File: src/rtl/meta_buffer.sv
// rtl/meta_buffer.sv - circular FIFO of global/segment-level meta entries
//
// Purpose: buffers meta entries between the control machine (enqueue side)
// and the data controller (dequeue side) in strict FIFO order.
//
// Parameters:
//   Depth        - number of entries, power of two, at least 2
//   meta_glb_t   - global meta payload type
//   meta_seglv_t - segment-level meta payload type
//
// Ports:
//   clk_i        - clock, rising edge
//   rst_ni       - asynchronous active-low reset
//   enq_valid_i  - entry offered
//   enq_ready_o  - buffer not full (registered state only)
//   enq_glb_i    - global meta to enqueue
//   enq_seglv_i  - segment-level meta to enqueue
//   deq_valid_o  - head entry available
//   deq_ready_i  - head entry consumed
//   deq_glb_o    - head global meta
//   deq_seglv_o  - head segment-level meta
//   usage_o      - number of stored entries
//   empty_o      - usage_o == 0
//
// Build option: META_BUF_FALL_THROUGH_EN - when defined, an empty buffer
// presents the enqueue side directly on the dequeue side in the same cycle.
module meta_buffer #(
  parameter int unsigned Depth        = 4,
  parameter type         meta_glb_t   = logic,
  parameter type         meta_seglv_t = logic
) (
  input  logic                       clk_i,
  input  logic                       rst_ni,
  input  logic                       enq_valid_i,
  output logic                       enq_ready_o,
  input  meta_glb_t                  enq_glb_i,
  input  meta_seglv_t                enq_seglv_i,
  output logic                       deq_valid_o,
  input  logic                       deq_ready_i,
  output meta_glb_t                  deq_glb_o,
  output meta_seglv_t                deq_seglv_o,
  output logic [$clog2(Depth):0]     usage_o,
  output logic                       empty_o
);

  localparam int unsigned PtrW = $clog2(Depth);
  localparam int unsigned CntW = PtrW + 1;

  meta_glb_t       glb_mem   [Depth];
  meta_seglv_t     seglv_mem [Depth];

  logic [PtrW-1:0] wr_ptr_q;
  logic [PtrW-1:0] rd_ptr_q;
  logic [CntW-1:0] usage_q;

  logic            is_full;
  logic            is_empty;
  logic            bypass;
  logic            push;
  logic            pop;

  assign is_full     = (usage_q == CntW'(Depth));
  assign is_empty    = (usage_q == '0);

  // Ready comes from stored state only, so a pop in the same cycle never
  // frees a slot for a simultaneous push into a full buffer.
  assign enq_ready_o = !is_full;

`ifdef META_BUF_FALL_THROUGH_EN
  assign deq_valid_o = is_empty ? enq_valid_i : 1'b1;
  assign deq_glb_o   = is_empty ? enq_glb_i   : glb_mem[rd_ptr_q];
  assign deq_seglv_o = is_empty ? enq_seglv_i : seglv_mem[rd_ptr_q];
  // Entry consumed straight off the enqueue side: storage, pointers and
  // usage are left untouched.
  assign bypass      = is_empty && enq_valid_i && deq_ready_i;
`else
  assign deq_valid_o = !is_empty;
  assign deq_glb_o   = glb_mem[rd_ptr_q];
  assign deq_seglv_o = seglv_mem[rd_ptr_q];
  assign bypass      = 1'b0;
`endif

  assign push = enq_valid_i && enq_ready_o && !bypass;
  assign pop  = deq_valid_o && deq_ready_i && !bypass;

  // Storage is intentionally not reset; the head is only meaningful while
  // deq_valid_o is high.
  always_ff @(posedge clk_i) begin
    if (push) begin
      glb_mem[wr_ptr_q]   <= enq_glb_i;
      seglv_mem[wr_ptr_q] <= enq_seglv_i;
    end
  end

  // Depth is a power of two, so the pointers wrap by plain overflow.
  always_ff @(posedge clk_i or negedge rst_ni) begin
    if (!rst_ni) begin
      wr_ptr_q <= '0;
      rd_ptr_q <= '0;
      usage_q  <= '0;
    end else begin
      if (push) begin
        wr_ptr_q <= wr_ptr_q + PtrW'(1);
      end
      if (pop) begin
        rd_ptr_q <= rd_ptr_q + PtrW'(1);
      end
      case ({push, pop})
        2'b10:   usage_q <= usage_q + CntW'(1);
        2'b01:   usage_q <= usage_q - CntW'(1);
        default: usage_q <= usage_q;
      endcase
    end
  end

  assign usage_o = usage_q;
  assign empty_o = is_empty;

endmodule

File: config.mk
export PLATFORM = ihp-sg13g2
export DESIGN_NAME = meta_buffer
export DESIGN_NICKNAME = d
export VERILOG_FILES = /design/src/rtl/meta_buffer.sv
export SDC_FILE = /design/constraint.sdc
export NUM_CORES = 1
export LEC_CHECK = 0
export BUFFER_PORTS_ARGS = -buffer_cell sg13g2_buf_4
export CAP_MARGIN = 20
export CORE_AREA = 25 25 88 91
export CTS_BUF_LIST = sg13g2_buf_4 sg13g2_buf_8
export DETAILED_ROUTE_END_ITERATION = 10
export DIE_AREA = 0 0 113 116
export GPL_TIMING_DRIVEN = 0
export PLACE_DENSITY_LB_ADDON = 0.05
export SYNTH_ARGS = -nofsm -noshare
export SYNTH_HDL_FRONTEND = slang
export SYNTH_SLANG_ARGS = --single-unit
File: constraint.sdc
create_clock -name clk_i -period 0.9 [get_ports clk_i]
set_clock_uncertainty 0.1 [all_clocks]
set_input_delay 0.045 -clock clk_i [delete_from_list [all_inputs] [get_ports clk_i]]
set_output_delay 0.045 -clock clk_i [all_outputs]
set_load 0.03 [all_outputs]
==> flow_summary.json <==
{
  "hp-class": "in2reg",
  "drive_gt1_share_pct": 32.14,
  "synth_area_leaders": "dfrbpq_1 (52%), mux2_1 (12%), mux4_1 (5.4%), xnor2_1 (5.2%), and4_1 (4.1%)",
  "nWellTaps": 0,
  "slew_violations": 0,
  "period_minus_slack_ns": 0.9548,
  "arrival_ns": 0.92,
  "drv_fanout": 0,
  "irDropWorstVdd_mv": 8.752,
  "first_global_vias": 603,
  "pin_count": 14,
  "dp_hpwl_mm": 1.875,
  "power_w": 0.003377,
  "die_area_um2": 13110,
  "insertedDiodeCount": 0,
  "hold_viol_final": 0,
  "wirelength_mm": 2.578,
  "netlist.area_leader.share_pct": 52.33,
  "syn_area_per_cell_um2": 20.96,
  "synth.largest_area_cell": "dfrbpq_1",
  "num_vias": 599,
  "critPathMaxStageDelay_ns": 0.20,
  "cts_buffers": 5,
  "clk_pin_slew_worst_paths_ns": 0.04,
  "worst_pin_slew_ns": 0.1538,
  "utilization_pct": 50.09,
  "fin_setup_tns_ns": -0.5147,
  "syn_inst": 67,
  "syn_area_um2": 1404,
  "path_class": "reg2reg",
  "yosysUniqueCellTypes": 23,
  "synth.most_common_cell": "dfrbpq_1",
  "die_w_um": 113,
  "worstPathCellList": "buf_8 -> nor2_2 -> nand2_2 -> nand4_1 -> buf_2 -> mux2_1",
  "seq_area_um2": 742.1,
  "required_ns": 0.86,
  "fmax_ghz": 1.047,
  "grt_antenna_before_repair": 0,
  "rsz0062_at_grt": "true",
  "grt_pass1_wl_mm": 4.046,
  "area_growth_syn_to_layout_pct": 43.02,
  "port_buffers": 13,
  "crit_slowest_cell": "dfrbpq_2",
  "route.detailed.drc": 0,
  "cts.path.max_buffers": 2,
  "period_share_pct": 106.1,
  "grt_util_all_layers_pct": 3.006,
  "clkSinkCount": 15,
  "synth-main-ff-cell": "dfrbpq_1",
  "layout.nets": 117,
  "detail_route.wl_per_cell_um": 23.02,
  "slew-limit-headroom_pct": 93.86,
  "power_density_nw_per_um2": 1681,
  "clock_latency_ns": 0.18,
  "detail_route.iter0.violations": 53,
  "gp_congestion": 0.4711,
  "reg2reg_depth": 6,
  "avgViaCountPerCell": 5.348,
  "fp.dieH_um": 116,
  "overflow": 0,
  "yosys_warnings": 1,
  "worst_slack_ns": -0.05476,
  "drv_cap": 0,
  "outcome": "finished, violations left",
  "cp_max_fo": 5,
  "finalNonFillerCells": 112,
  "rows": 17,
  "ys_seq_area_share_pct": 52.33,
  "multi_input_area_um2": 609.6,
  "hold_depth": 4,
  "start_kind": "flop",
  "violations": "negative setup slack",
  "cts_tree": "done",
  "grt_start_max_net_pins": 9,
  "placed_cells": 91,
  "start_util_pct": 35.02,
  "hold_slack_ns": 0.02186,
  "core_um2": 4010,
  "synth-seq-cells": 15,
  "p_leak_nw": 140.8,
  "endpoint_kind": "flop",
  "n_fill_cell": 230,
  "cts-root-buf": "buf_4",
  "postRouteAntennaNets": 0,
  "setup_violations": 13,
  "h-tree-depth": 2,
  "ys_top_cells_by_count": "dfrbpq_1 (15), mux2_1 (9), xnor2_1 (5), and4_1 (4)",
  "dr.pass1.iters": 4
}
flip-flops by register name, indices dropped and copies added, names as in the netlist:
name,cells
usage_o,3
rd_ptr_q,2
glb_mem,4
seglv_mem,4
wr_ptr_q,2
critical path: cells and delay by family, from the launching register on:
family                 cells  cell delay (ns)
DFF                        1             0.20
and+or+nand+nor            3             0.20
muxes                      1             0.16
buffers and inverters      2             0.18
cells in the final DEF (no fill, tap or decap), drive strengths merged:
cell and n:
a21o 1, and4 4, a21oi 3, nand4 1
nor2 3, mux4 2, dfrbpq 15, nor2b 1
mux2 9, dlygate4sd3 3, nor3 3, nand3 3
nand2b 2, o21ai 3, nand3b 1, tiehi 8
xnor2 5, buf 35, nand2 4, inv 6
where the power goes:
group	internal [W]	switching [W]
Sequential	0.00138	0.000180
Combinational	0.000882	0.000559
Clock	0.000213	0.000165
metal layers:
metal / routed length (µm) / vias up / track usage, %
Metal2: 1490 / 261 / 7.806
Metal3: 1079 / 4 / 4.535
Metal5: 0 / - / 0
Metal1: - / 334 / -
Metal4: 7 / 0 / 0
timing repair:
action / CTS / global route
gates resized for setup: 10 / 7
setup buffers: 9 / 2
endpoints found under the hold margin: 15 / 0
hold buffers: 3 / 0
pin swaps: 3 / 3
endpoints found under the setup margin: 15 / 17
final timing paths:
path / start / end / slack [ns]
worst max register to register: usage_o[1] / glb_mem[0] / -0.05
max in group asynchronous: rst_ni / rd_ptr_q[0] / 0.33
worst min-delay path: enq_valid_i / wr_ptr_q[0] / 0.02
worst min register to register: wr_ptr_q[1] / wr_ptr_q[1] / 0.21
min in group asynchronous: rst_ni / rd_ptr_q[1] / 0.34
worst max-delay path: usage_o[1] / glb_mem[0] / -0.05
kinds of logic (layout without fill, tap and decap cells):
family | Yosys count | in the layout | share of synthesized area (%)
flip-flops | 15 | 15 | 52.33
other | 1 | 8 | 0.5168
XOR/XNOR | 5 | 5 | 5.168
buffers and inverters | 6 | 44 | 4.393
multiplexers | 11 | 11 | 17.05
AND/OR/NAND/NOR | 22 | 22 | 15.76
AO/OA/AOI/OAI | 7 | 7 | 4.780
area by class of cell:
type,count,share of cell area (%)
multi-input cells,45,30.35
clock inverters,3,0.8130
tie cells,8,2.891
flip-flops and latches,15,36.95
inverters,3,0.9033
plain buffers,2,1.084
repair buffers,31,23.40
clock buffers,5,3.613
metrics by stage:
step	setup slack [ns]	instance area (µm²)
after floorplan	-0.1519	1470
after global placement	-0.09396	1658
after detailed placement	-0.2800	1687
after CTS	-0.04778	1943
after global routing	-0.1121	2009
final	-0.05476	2009
Power figures use the tool's default switching activity.
